--- config.mk ---
export PLATFORM = asap7
export DESIGN_NAME = pipeline_register_1_fetch
export DESIGN_NICKNAME = d
export VERILOG_FILES = /design/src/rtl/pipeline_register_1_fetch.sv
export SDC_FILE = /design/constraint.sdc
export NUM_CORES = 1
export LEC_CHECK = 0
export BUFFER_PORTS_ARGS = -buffer_cell BUFx2_ASAP7_75t_R
export CORE_MARGIN = 2
export CORE_UTILIZATION = 61
export CORNER = TC
export CTS_CLUSTER_DIAMETER = 15
export DETAILED_ROUTE_END_ITERATION = 8
export MAX_ROUTING_LAYER = M5
export PLACE_DENSITY = 0.86
export SYNTH_ARGS = -nofsm -noshare
export SYNTH_HDL_FRONTEND = slang
export SYNTH_SLANG_ARGS = --single-unit
export TNS_END_PERCENT = 30
--- constraint.sdc ---
# times in ps, capacitances in fF
create_clock -name clk -period 920 [get_ports clk]
set_clock_uncertainty 10 [all_clocks]
set_input_delay 46 -clock clk [delete_from_list [all_inputs] [get_ports clk]]
set_output_delay 46 -clock clk [all_outputs]
set_load 1 [all_outputs]
--- src/rtl/pipeline_register_1_fetch.sv ---
// Fetch stage: owns the PC, drives a 1-cycle-latency instruction memory and registers the
// fetched instruction and its PC for decode. A one-entry hold buffer covers the stall case.
module pipeline_register_1_fetch #(
   parameter int unsigned      WIDTH    = 16,
   parameter logic [WIDTH-1:0] RESET_PC = '0
) (
   input  logic             clk,
   input  logic             reset,
   input  logic             stall,
   input  logic             redirect_valid,
   input  logic [WIDTH-1:0] redirect_pc,
   output logic             imem_req,
   output logic [WIDTH-1:0] imem_addr,
   input  logic [WIDTH-1:0] imem_rdata,
   output logic             out_valid,
   output logic [WIDTH-1:0] out_instruction,
   output logic [WIDTH-1:0] out_pc,
   output logic [WIDTH-1:0] out_pc_next
);

   logic [WIDTH-1:0] pc_q, pc_d;
   logic             inflight_valid_q, inflight_valid_d;
   logic [WIDTH-1:0] inflight_pc_q, inflight_pc_d;
   logic             hold_valid_q, hold_valid_d;
   logic [WIDTH-1:0] hold_instr_q, hold_instr_d;
   logic [WIDTH-1:0] hold_pc_q, hold_pc_d;
   logic             out_valid_q, out_valid_d;
   logic [WIDTH-1:0] out_instr_q, out_instr_d;
   logic [WIDTH-1:0] out_pc_q, out_pc_d;
   logic [WIDTH-1:0] out_pc_next_q, out_pc_next_d;

   assign imem_req        = !reset && !stall && !redirect_valid;
   assign imem_addr       = pc_q;
   assign out_valid       = out_valid_q;
   assign out_instruction = out_instr_q;
   assign out_pc          = out_pc_q;
   assign out_pc_next     = out_pc_next_q;

   always_comb begin
      pc_d             = pc_q;
      inflight_valid_d = inflight_valid_q;
      inflight_pc_d    = inflight_pc_q;
      hold_valid_d     = hold_valid_q;
      hold_instr_d     = hold_instr_q;
      hold_pc_d        = hold_pc_q;
      out_valid_d      = out_valid_q;
      out_instr_d      = out_instr_q;
      out_pc_d         = out_pc_q;
      out_pc_next_d    = out_pc_next_q;

      if (redirect_valid) begin
         // Squash everything younger than the branch; stall only delays the refetch.
         pc_d             = redirect_pc;
         inflight_valid_d = 1'b0;
         hold_valid_d     = 1'b0;
         out_valid_d      = 1'b0;
      end else if (stall) begin
         // The memory returns data regardless of stall, so park it until release.
         if (inflight_valid_q) begin
            hold_valid_d     = 1'b1;
            hold_instr_d     = imem_rdata;
            hold_pc_d        = inflight_pc_q;
            inflight_valid_d = 1'b0;
         end
      end else begin
         pc_d             = pc_q + WIDTH'(1);
         inflight_valid_d = 1'b1;
         inflight_pc_d    = pc_q;
         if (hold_valid_q) begin
            hold_valid_d = 1'b0;
            out_valid_d  = 1'b1;
            out_instr_d  = hold_instr_q;
            out_pc_d     = hold_pc_q;
         end else begin
            out_valid_d  = inflight_valid_q;
            out_instr_d  = imem_rdata;
            out_pc_d     = inflight_pc_q;
         end
         out_pc_next_d = out_pc_d + WIDTH'(1);
      end
   end

   always_ff @(posedge clk) begin
      if (reset) begin
         pc_q             <= RESET_PC;
         inflight_valid_q <= 1'b0;
         hold_valid_q     <= 1'b0;
         out_valid_q      <= 1'b0;
         out_instr_q      <= '0;
         out_pc_q         <= '0;
         out_pc_next_q    <= '0;
      end else begin
         pc_q             <= pc_d;
         inflight_valid_q <= inflight_valid_d;
         inflight_pc_q    <= inflight_pc_d;
         hold_valid_q     <= hold_valid_d;
         hold_instr_q     <= hold_instr_d;
         hold_pc_q        <= hold_pc_d;
         out_valid_q      <= out_valid_d;
         out_instr_q      <= out_instr_d;
         out_pc_q         <= out_pc_d;
         out_pc_next_q    <= out_pc_next_d;
      end
   end

endmodule

==> flow_metrics.py, run 1 <==
metrics = {
    "sta": {
        "layout_min_cycle_time_ps": 451,
        "setup_viol": 0,
        "rsz0062_at_grt": "false",
        "fmax_mhz": 2220,
        "finalHoldViolations": 0,
        "relSlewSlack_pct": 25.5,
        "worst_slew_pin_slew_ps": 239,
        "fin_crit_sh_pct": 49.0,
        "slew_viol_final": 0,
        "finalSetupTns_ps": 0,
    },
    "cts": {
        "root_buffer": "BUFx4",
        "htree_levels": 4,
        "tritoncts": "done",
        "clk_latency_ps": 82,
        "ctsResizeCount": 0,
        "clockBufferDepth": 2,
        "numCtsBuffers": 17,
        "cts_sinks": 115,
        "path_clk_slew_ps": 14,
    },
    "floorplan": {
        "core_area_um2": 125,
        "die_w_um": 15.4,
        "die_h_um": 15.4,
        "die-area_um2": 237,
        "initial_core_util_pct": 63.3,
        "boundaryPins": 102,
        "rows": 41,
    },
    "power": {
        "intPower_uw": 329,
        "p_sw_share_pct": 24.9,
        "pwr-share-clk_pct": 37.5,
        "power.leakage_nw": 81.4,
        "vdd_drop_max_v": 0.00348,
        "switchingPower_uw": 109,
        "combPwrFrac_pct": 18.1,
        "p_per_area_nw_per_um2": 4600,
        "p_seq_share_pct": 44.4,
    },
    "finish": {
        "diodes": 0,
        "regArea_um2": 33.5,
        "postLayoutCoreUtil_pct": 76.3,
        "stdcell_count": 837,
        "post_route_cells_drive_above_1_share_pct": 42.8,
        "syn_to_final_growth_pct": 20.6,
        "nFillCells": 574,
        "fin_nets": 780,
        "multi_input_area_um2": 39.2,
    },
    "logic_synthesis": {
        "ys_ff_latch": 115,
        "synth_cell_type_count": 30,
        "synth_nets": 639,
        "synthesis.area_um2": 79.1,
        "yosysTopAreaCellShare_pct": 42.4,
        "seq_area_frac_synth_pct": 42.4,
        "syn_avg_cell_area_um2": 0.131,
        "synth_top_area_cell": "DFFHQNx1",
        "synthTopCellsByArea": "DFFHQNx1 (42%), AO21x1 (5.5%), OA211x2 (5.5%), NAND2x1 (5.2%), AOI211x1 (4.9%)",
        "synth_warnings": 1,
        "synthCells": 603,
    },
    "placed_design": {
        "hpwlAfterDp_um": 1130,
        "dp.cells": 752,
        "portBuffers": 101,
        "place_congestion": 0.609,
    },
    "outcome": {
        "status": "finished, final reports clean",
    },
    "grt": {
        "grt_pass1_wl_um": 2580,
        "grt_remaining_overflow": 0,
        "grtUsageTotal_pct": 11.0,
        "grt_pass1_vias": 5396,
        "grt_max_degree": 64,
    },
    "setup_path": {
        "critPathKind": "flop to flop",
        "end_kind": "flop",
        "critPathMaxFanout": 63,
        "worstSetupStartpointType": "flop",
        "cp_data_arrival_time_ps": 516,
        "crit_required_ps": 985,
    },
    "detailed_routing": {
        "dr.pass1.iters": 4,
        "drt_iter0_markers": 152,
        "vias": 5842,
        "ant_nets": 0,
        "drc": 0,
        "wl_um": 1620,
        "vias_per_cell": 6.98,
        "wire_per_inst_um": 1.93,
    },
    "min_path": {
        "min_path_type": "primary input to flop",
    },
    "flow_run": {
        "max-cap-violations": 0,
    },
}
-- worst max-delay path, stage by stage, from the launching register on --
cell	delay, ps
DFFHQNx2	54
BUFx3	77
INVx1	102
AO21x1	59
OR5x1	62
OR5x1	51
AND3x1	19
-- cells by family (layout without fill, tap and decap cells) --
| group | Yosys count | count (layout) | share of synthesized area, % |
|---|---|---|---|
| compound gates | 188 | 188 | 27.5 |
| xor+xnor | 11 | 11 | 2.25 |
| buf+inv | 116 | 268 | 7.97 |
| flops | 115 | 115 | 42.4 |
| simple gates | 173 | 173 | 19.9 |
-- layer usage --
| layer | track usage, % | wire (µm) | vias up | share of wire, % |
|---|---|---|---|---|
| M3 | 15.3 | 718 | 343 | 44 |
| M2 | 19.1 | 640 | 3106 | 40 |
| M7 | - | 0 | - | 0 |
| M1 | - | - | 2327 | - |
| M4 | 4.15 | 192 | 66 | 12 |
| M5 | 3.13 | 64 | 0 | 4.0 |
| M6 | - | 0 | 0 | 0 |
-- path summary, 6_finish.rpt --
| path | from | end | slack [ps] | depth (start not counted) |
|---|---|---|---|---|
| setup / recovery | hold_valid_q$_SDFFE_PP0P_ | out_pc_next[15]$_SDFFE_PP0P_ | 469 | 6 |
| setup reg to reg | hold_valid_q$_SDFFE_PP0P_ | out_pc_next[15]$_SDFFE_PP0P_ | 469 | 6 |
| hold / removal | redirect_pc[3] | imem_addr[3]$_SDFFE_PP0P_ | 7 | 4 |
| hold reg to reg | hold_pc_q[13]$_DFFE_PP_ | hold_pc_q[13]$_DFFE_PP_ | 42 | 1 |
-- through the flow --
stage	instance area, µm²	hold slack [ps]	worst slack [ps]	power, mW
5_1_grt	95.4	2.54	454	0.450
6_report	95.4	7.12	469	0.438
3_5_place_dp	86.3	42.2	473	0.274
2_1_floorplan	79.1	40.4	608	0.257
4_1_cts	95.1	0.797	474	0.439
3_3_place_gp	86.3	42.4	480	0.272
-- synthesized netlist by cell type, drive strengths merged --
cell type,number
DFFHQN,115
INV,78
AO21,50
NAND2,47
AND2,43
BUF,38
OA211,37
NOR2,34
OA21,31
AOI21,25
AOI211,22
OR3,12
XNOR2,10
AND3,9
OR4,9
AO32,8
OR2,8
OAI21,7
OR5,7
AO221,3
NOR3,3
AO222,2
AND5,1
AOI221,1
AOI22,1
OA31,1
XOR2,1
-- area by class of cell --
class | instances | share of cell area [%]
multi-input cells | 372 | 41.1
flip-flops and latches | 115 | 35.2
repair buffers | 160 | 12.3
clock buffers | 29 | 5.23
inverters | 78 | 3.58
well taps | 82 | 2.51
clock inverters | 1 | 0.0765
-- timing repair --
item | 4_1_cts | 5_1_grt
hold endpoints to repair | 45 | 4
setup buffers | 0 | 0
hold buffers | 51 | 4
-- power by group through the flow --
stage	clock (mW)	sequential (mW)	combinational (mW)
CTS	0.165	0.194	0.0794
detailed placement	0	0.198	0.0754
global placement	0	0.198	0.0742
global route	0.171	0.196	0.0839
floorplan	0	0.196	0.0612
finish	0.164	0.194	0.0795
-- flip-flops by register name, indices dropped and copies added, names as in the netlist, 16 cells and up --
name	flops
hold_instr_q	16
imem_addr	16
hold_pc_q	16
out_pc_next	16
out_pc	16
inflight_pc_q	16
out_instruction	16
-- placed cells by master, fill, tap and decap left out, drive strengths merged, types with 25 or more instances in the layout --
cell type,Yosys,routed
BUF,38,189
DFFHQN,115,115
INV,78,79
AO21,50,50
NAND2,47,47
AND2,43,43
OA211,37,37
NOR2,34,34
OA21,31,31
AOI21,25,25
(Power assumes the default switching activity.)
==> inputs of run 2 (changes only) <==
ABC_AREA = 1   (was not set)
CORE_UTILIZATION = 52   (was 61)
PLACE_DENSITY = 0.78   (was 0.86)
clock period = 390 ps   (was 920 ps; I/O delays follow)
==> flow_metrics.py, run 2 <==
metrics = {
    "grt": {
        "grtUsageTotal_pct": 10.7,
        "grt_remaining_overflow": 0,
        "grt_max_degree": 47,
        "grt_pass1_wl_um": 3080,
        "grt_pass1_vias": 6556,
    },
    "sta": {
        "timing.hold.ws_ps": 6.57,
        "fmax_mhz": 2790,
        "finalSetupTns_ps": 0,
        "slew_viol_final": 0,
        "worst_slew_pin_slew_ps": 159,
        "layout_min_cycle_time_ps": 359,
        "rsz0062_at_grt": "false",
        "setup_viol": 0,
        "fin_crit_sh_pct": 92.1,
        "finalHoldViolations": 0,
        "relSlewSlack_pct": 50.4,
    },
    "power": {
        "p_per_area_nw_per_um2": 10200,
        "p_total_mw": 1.14,
        "vdd_drop_max_v": 0.00385,
        "power.leakage_nw": 100,
    },
    "logic_synthesis": {
        "ys_ff_latch": 115,
        "ys.flop_type": "DFFHQNx1",
        "synthCells": 724,
        "async_flop_share_pct": 0,
        "synth_most_common_cell": "DFFHQNx1",
        "synth_top_area_cell": "DFFHQNx1",
        "synthesis.area_um2": 87.9,
        "synth_warnings": 1,
        "synth_nets": 760,
        "yosysTopAreaCellShare_pct": 38.2,
        "synth_cell_type_count": 32,
        "synthTopCellsByCount": "DFFHQNx1 (115), INVx1 (113), AO21x1 (93), NOR2x1 (84), NAND2x1 (74)",
        "seq_area_frac_synth_pct": 38.2,
        "synthTopCellsByArea": "DFFHQNx1 (38%), AO21x1 (9.3%), NOR2x1 (8.4%), NAND2x1 (7.4%), INVx1 (5.6%)",
        "syn_avg_cell_area_um2": 0.121,
    },
    "finish": {
        "layout_commonest_cell": "BUFx2",
        "syn_to_final_growth_pct": 26.8,
        "multi_input_area_um2": 45.5,
        "fin_nets": 982,
        "post_route_cells_drive_above_1_share_pct": 38.6,
        "diodes": 0,
        "final_cell_mix": "BUFx2 (232), DFFHQNx1 (114), INVx1 (111)",
        "nFillCells": 798,
        "regArea_um2": 33.6,
    },
    "setup_path": {
        "critPathKind": "flop to flop",
        "end_kind": "flop",
        "cp-startpoint": "hold_valid_q$_SDFFE_PP0P_",
        "reg2reg_from": "hold_valid_q$_SDFFE_PP0P_",
        "r2r.worst_path.cells": 9,
        "r2r_slack_ps": 31,
        "crit_required_ps": 455,
        "cp_data_arrival_time_ps": 424,
        "cp-endpoint": "out_pc_next[10]$_SDFFE_PP0P_",
        "regToRegEndpoint": "out_pc_next[10]$_SDFFE_PP0P_",
        "critPathMaxFanout": 43,
        "worstSetupStartpointType": "flop",
    },
    "detailed_routing": {
        "ant_nets": 0,
        "dr.pass1.iters": 4,
        "vias_per_cell": 6.44,
        "wire_per_inst_um": 1.81,
        "drc": 0,
        "vias": 6779,
        "drt_iter0_markers": 142,
        "wl_um": 1900,
    },
    "outcome": {
        "status": "finished, final reports clean",
    },
    "cts": {
        "htree_levels": 4,
        "cts_sinks": 115,
        "path_clk_slew_ps": 14,
        "tritoncts": "done",
        "numCtsBuffers": 17,
        "clockBufferDepth": 2,
        "clk_latency_ps": 85,
        "postCtsSetupRepairBufs": 0,
        "root_buffer": "BUFx4",
    },
    "floorplan": {
        "initial_core_util_pct": 53.7,
        "core_area_um2": 164,
        "rows": 47,
        "die_w_um": 17.0,
        "boundaryPins": 102,
        "die-area_um2": 289,
        "die_h_um": 17.0,
    },
    "min_path": {
        "min-delay-start": "imem_rdata[12]",
        "min_path_type": "primary input to flop",
    },
    "placed_design": {
        "hpwlAfterDp_um": 1330,
        "place_congestion": 0.593,
        "portBuffers": 101,
    },
    "flow_run": {
        "max-cap-violations": 0,
    },
}
[run 2: cell types whose count changed in the layout (fill, tap and decap cells not counted), sizes merged, moves of 30 or more]
| cell | before | now |
|---|---|---|
| BUF | 189 | 275 |
| NOR2 | 34 | 91 |
| NAND2 | 47 | 94 |
| AO21 | 50 | 93 |
| INV | 79 | 116 |
| AND2 | 43 | 13 |
[run 2: repair_timing]
action,4_1_cts,5_1_grt
setup endpoints to repair,0,0
gates resized for setup,0,0
endpoints found under the hold margin,61,0
hold buffers,130,0
[run 2: power breakdown]
| group | leakage (nW) | internal [mW] | total (mW) | switching, mW |
|---|---|---|---|---|
| Clock | 9.47 | 0.333 | 0.479 | 0.147 |
| Combinational | 64.5 | 0.109 | 0.217 | 0.108 |
| Sequential | 26.1 | 0.416 | 0.445 | 0.0290 |
| Total | 100 | 0.857 | 1.14 | 0.283 |
[run 2: kinds of logic (layout without fill, tap and decap cells)]
kind of cell / after synthesis / after routing / share of synthesized area (%)
xor gates and xnor gates: 5 / 5 / 0.929
DFF: 115 / 115 / 38.2
AOI/OAI and AO/OA: 209 / 209 / 24.6
buffers and inverters: 156 / 391 / 10.0
and+or+nand+nor: 239 / 239 / 26.3
[run 2: how the worst min path moves through the flow]
stage                                            end  slack (ps)  cells after the start
after detailed placement   hold_instr_q[6]$_DFFE_PP_          36                      2
final                     hold_instr_q[12]$_DFFE_PP_           7                      5
after global routing      hold_instr_q[12]$_DFFE_PP_         0.5                      5
after CTS                 hold_instr_q[12]$_DFFE_PP_           2                      5
after global placement    imem_addr[12]$_SDFFE_PP0P_          35                      3
after floorplan           imem_addr[11]$_SDFFE_PP0P_          16                      2
[run 2: stage by stage]
| step | area [µm²] | instances | utilization [%] | setup slack, ps |
|---|---|---|---|---|
| 6_report | 111 | 1053 | 68.0 | 31.0 |
| 5_1_grt | 111 | 1053 | 68.0 | 18.4 |
| 4_1_cts | 111 | 1053 | 68.0 | 36.6 |
| 3_5_place_dp | 95.6 | 891 | 58.4 | 42.7 |
| 3_3_place_gp | 95.6 | 891 | 58.4 | 50.8 |
| 2_1_floorplan | 87.9 | 724 | - | 114 |
[run 2: metal layers]
metal / up-vias / GRT usage, % / wire [µm]
M7: - / - / 0
M6: 0 / - / 0
M5: 0 / 2.14 / 69
M4: 63 / 3.53 / 208
M3: 404 / 16.5 / 917
M2: 3538 / 17.6 / 706
M1: 2774 / - / -
[run 2: worst max-delay path, stage by stage (launching register included)]
cell and delay (ps):
DFFHQNx3 78, BUFx3 64, NAND2x2 38, NAND2x2 19, NAND2x1 26, NOR2x2 25, NAND2x2 29, NOR2x1 17
AOI21x1 15, AOI21x1 11
[run 2: cell type report]
class,instances,area share (%)
multi-input cells,453,40.9
flip-flops and latches,115,30.1
repair buffers,244,16.2
clock buffers,31,5.65
inverters,115,4.59
well taps,94,2.46
clock inverters,1,0.0654
==> inputs of run 3 (changes only) <==
CTS_BUF_LIST = BUFx16f_ASAP7_75t_R   (was not set)
==> flow_metrics.py, run 3 (same netlist as run 2, synthesis figures left out) <==
metrics = {
    "outcome": {
        "status": "finished, final reports clean",
    },
    "floorplan": {
        "die_w_um": 17.0,
        "core_area_um2": 164,
        "initial_core_util_pct": 53.7,
        "die_h_um": 17.0,
        "die-area_um2": 289,
        "boundaryPins": 102,
        "rows": 47,
    },
    "min_path": {
        "min_path_type": "primary input to flop",
        "holdPathStages": 3,
        "worstHoldEndpoint": "imem_addr[1]$_SDFFE_PP0P_",
        "min-delay-start": "redirect_valid",
    },
    "finish": {
        "layout_commonest_cell": "BUFx2",
        "diodes": 0,
        "post_route_cells_drive_above_1_share_pct": 33.4,
        "fin_nets": 909,
        "final_cell_mix": "BUFx2 (158), DFFHQNx1 (114), INVx1 (112)",
        "syn_to_final_growth_pct": 21.3,
    },
    "cts": {
        "cts_sinks": 115,
        "path_clk_slew_ps": 11,
        "numCtsBuffers": 17,
        "htree_levels": 4,
        "tritoncts": "done",
        "root_buffer": "BUFx16f",
        "clockBufferDepth": 2,
        "postCtsSetupRepairBufs": 0,
        "clk_latency_ps": 59,
    },
    "sta": {
        "relSlewSlack_pct": 50.9,
        "layout_setup_ws_ps": 30.8,
        "slew_viol_final": 0,
        "fmax_mhz": 2780,
        "worst_slew_pin_slew_ps": 157,
        "timing.hold.ws_ps": 3.85,
        "fin_crit_sh_pct": 92.1,
        "finalSetupTns_ps": 0,
        "finalHoldViolations": 0,
        "setup_viol": 0,
        "rsz0062_at_grt": "false",
        "layout_min_cycle_time_ps": 359,
    },
    "detailed_routing": {
        "ant_nets": 0,
        "wl_um": 1800,
        "vias": 6388,
        "vias_per_cell": 6.52,
        "drc": 0,
        "wire_per_inst_um": 1.84,
        "dr.pass1.iters": 3,
        "drt_iter0_markers": 95,
    },
    "grt": {
        "grt_remaining_overflow": 0,
        "grt_pass1_wl_um": 2910,
        "grt_pass1_vias": 6171,
        "grt_max_degree": 47,
        "grtUsageTotal_pct": 10.1,
    },
    "setup_path": {
        "crit_buf_inv": 1,
        "critPathKind": "flop to flop",
        "worstPathCellList": "BUFx3, NAND2x2, NAND2x2, NAND2x1, NOR2x2, NAND2x2, NOR2x1, AOI21x1, AOI21x1",
        "regToRegEndpoint": "out_pc_next[10]$_SDFFE_PP0P_",
        "worstSetupStartpointType": "flop",
        "cp_data_arrival_time_ps": 399,
        "r2r.worst_path.cells": 9,
        "critPathMaxStageDelay_ps": 77,
        "path_common_cell": "NAND2x2",
        "end_kind": "flop",
        "critPathMaxFanout": 43,
        "worst_path_max_delay_cell": "DFFHQNx3",
        "critPathTopFamily": "simple AND/OR/NAND/NOR gates",
        "crit_required_ps": 430,
        "r2r_slack_ps": 31,
        "reg2reg_from": "hold_valid_q$_SDFFE_PP0P_",
    },
    "power": {
        "p_seq_share_pct": 38.9,
        "intPower_uw": 848,
        "vdd_drop_max_v": 0.00462,
        "p_per_area_nw_per_um2": 10800,
        "p_sw_share_pct": 26.0,
        "pwr-share-clk_pct": 44.2,
        "switchingPower_uw": 299,
        "combPwrFrac_pct": 16.9,
        "power.leakage_nw": 95.1,
    },
    "flow_run": {
        "max-cap-violations": 0,
    },
    "placed_design": {
        "place_congestion": 0.593,
        "hpwlAfterDp_um": 1330,
        "post-place-ws_ps": 42.7,
        "portBuffers": 101,
    },
}
## run 3: layer usage
metal  track usage (%)  routed length [µm]
M7                   -                   0
M6                   -                   0
M5                2.38                  76
M4                3.72                 199
M3                15.1                 840
M2                16.8                 684
## run 3: worst max-delay path by stage
stage          cells after the start                 startpoint                            to
6_report                           9  hold_valid_q$_SDFFE_PP0P_  out_pc_next[10]$_SDFFE_PP0P_
5_1_grt                            9  hold_valid_q$_SDFFE_PP0P_  out_pc_next[10]$_SDFFE_PP0P_
4_1_cts                            9  hold_valid_q$_SDFFE_PP0P_  out_pc_next[10]$_SDFFE_PP0P_
3_5_place_dp                       9  hold_valid_q$_SDFFE_PP0P_  out_pc_next[10]$_SDFFE_PP0P_
3_3_place_gp                       9  hold_valid_q$_SDFFE_PP0P_  out_pc_next[10]$_SDFFE_PP0P_
2_1_floorplan                      9  hold_valid_q$_SDFFE_PP0P_   out_pc_next[4]$_SDFFE_PP0P_
## run 3: worst reg2reg max path, stage by stage, from the launching register on
cell	delay (ps)
DFFHQNx3	77
BUFx3	65
NAND2x2	54
NAND2x2	19
NAND2x1	27
NOR2x2	26
NAND2x2	29
NOR2x1	17
AOI21x1	15
AOI21x1	11
## run 3: per-stage QoR
stage                     utilization, %  instances  instance area [µm²]  power [mW]
final                               65.1        980                  107        1.15
after global routing                65.1        980                  107        1.18
after CTS                           65.1        980                  107        1.15
after detailed placement            58.4        891                 95.6       0.638
after global placement              58.4        891                 95.6       0.635
after floorplan                        -        724                 87.9       0.603
## run 3: cell type report
class | instances | area [µm²]
Clock inverter | 13 | 0.758
Tap cell | 94 | 2.74
Fill cell | 820 | 57.2
Clock buffer | 19 | 6.09
Multi-Input combinational cell | 453 | 45.5
Timing Repair Buffer | 171 | 12.8
Sequential cell | 115 | 33.6
Inverter | 115 | 5.12
## run 3: power groups by stage
stage               sequential [mW]  combinational, mW  clock (mW)
finish                        0.446              0.194       0.507
global route                  0.448              0.205       0.522
CTS                           0.446              0.194       0.510
detailed placement            0.454              0.184           0
global placement              0.453              0.182           0
floorplan                     0.451              0.152           0
## run 3: repair_timing
action	in CTS	in global routing
gates resized for setup	0	0
hold endpoints to repair	44	0
hold buffers	57	0
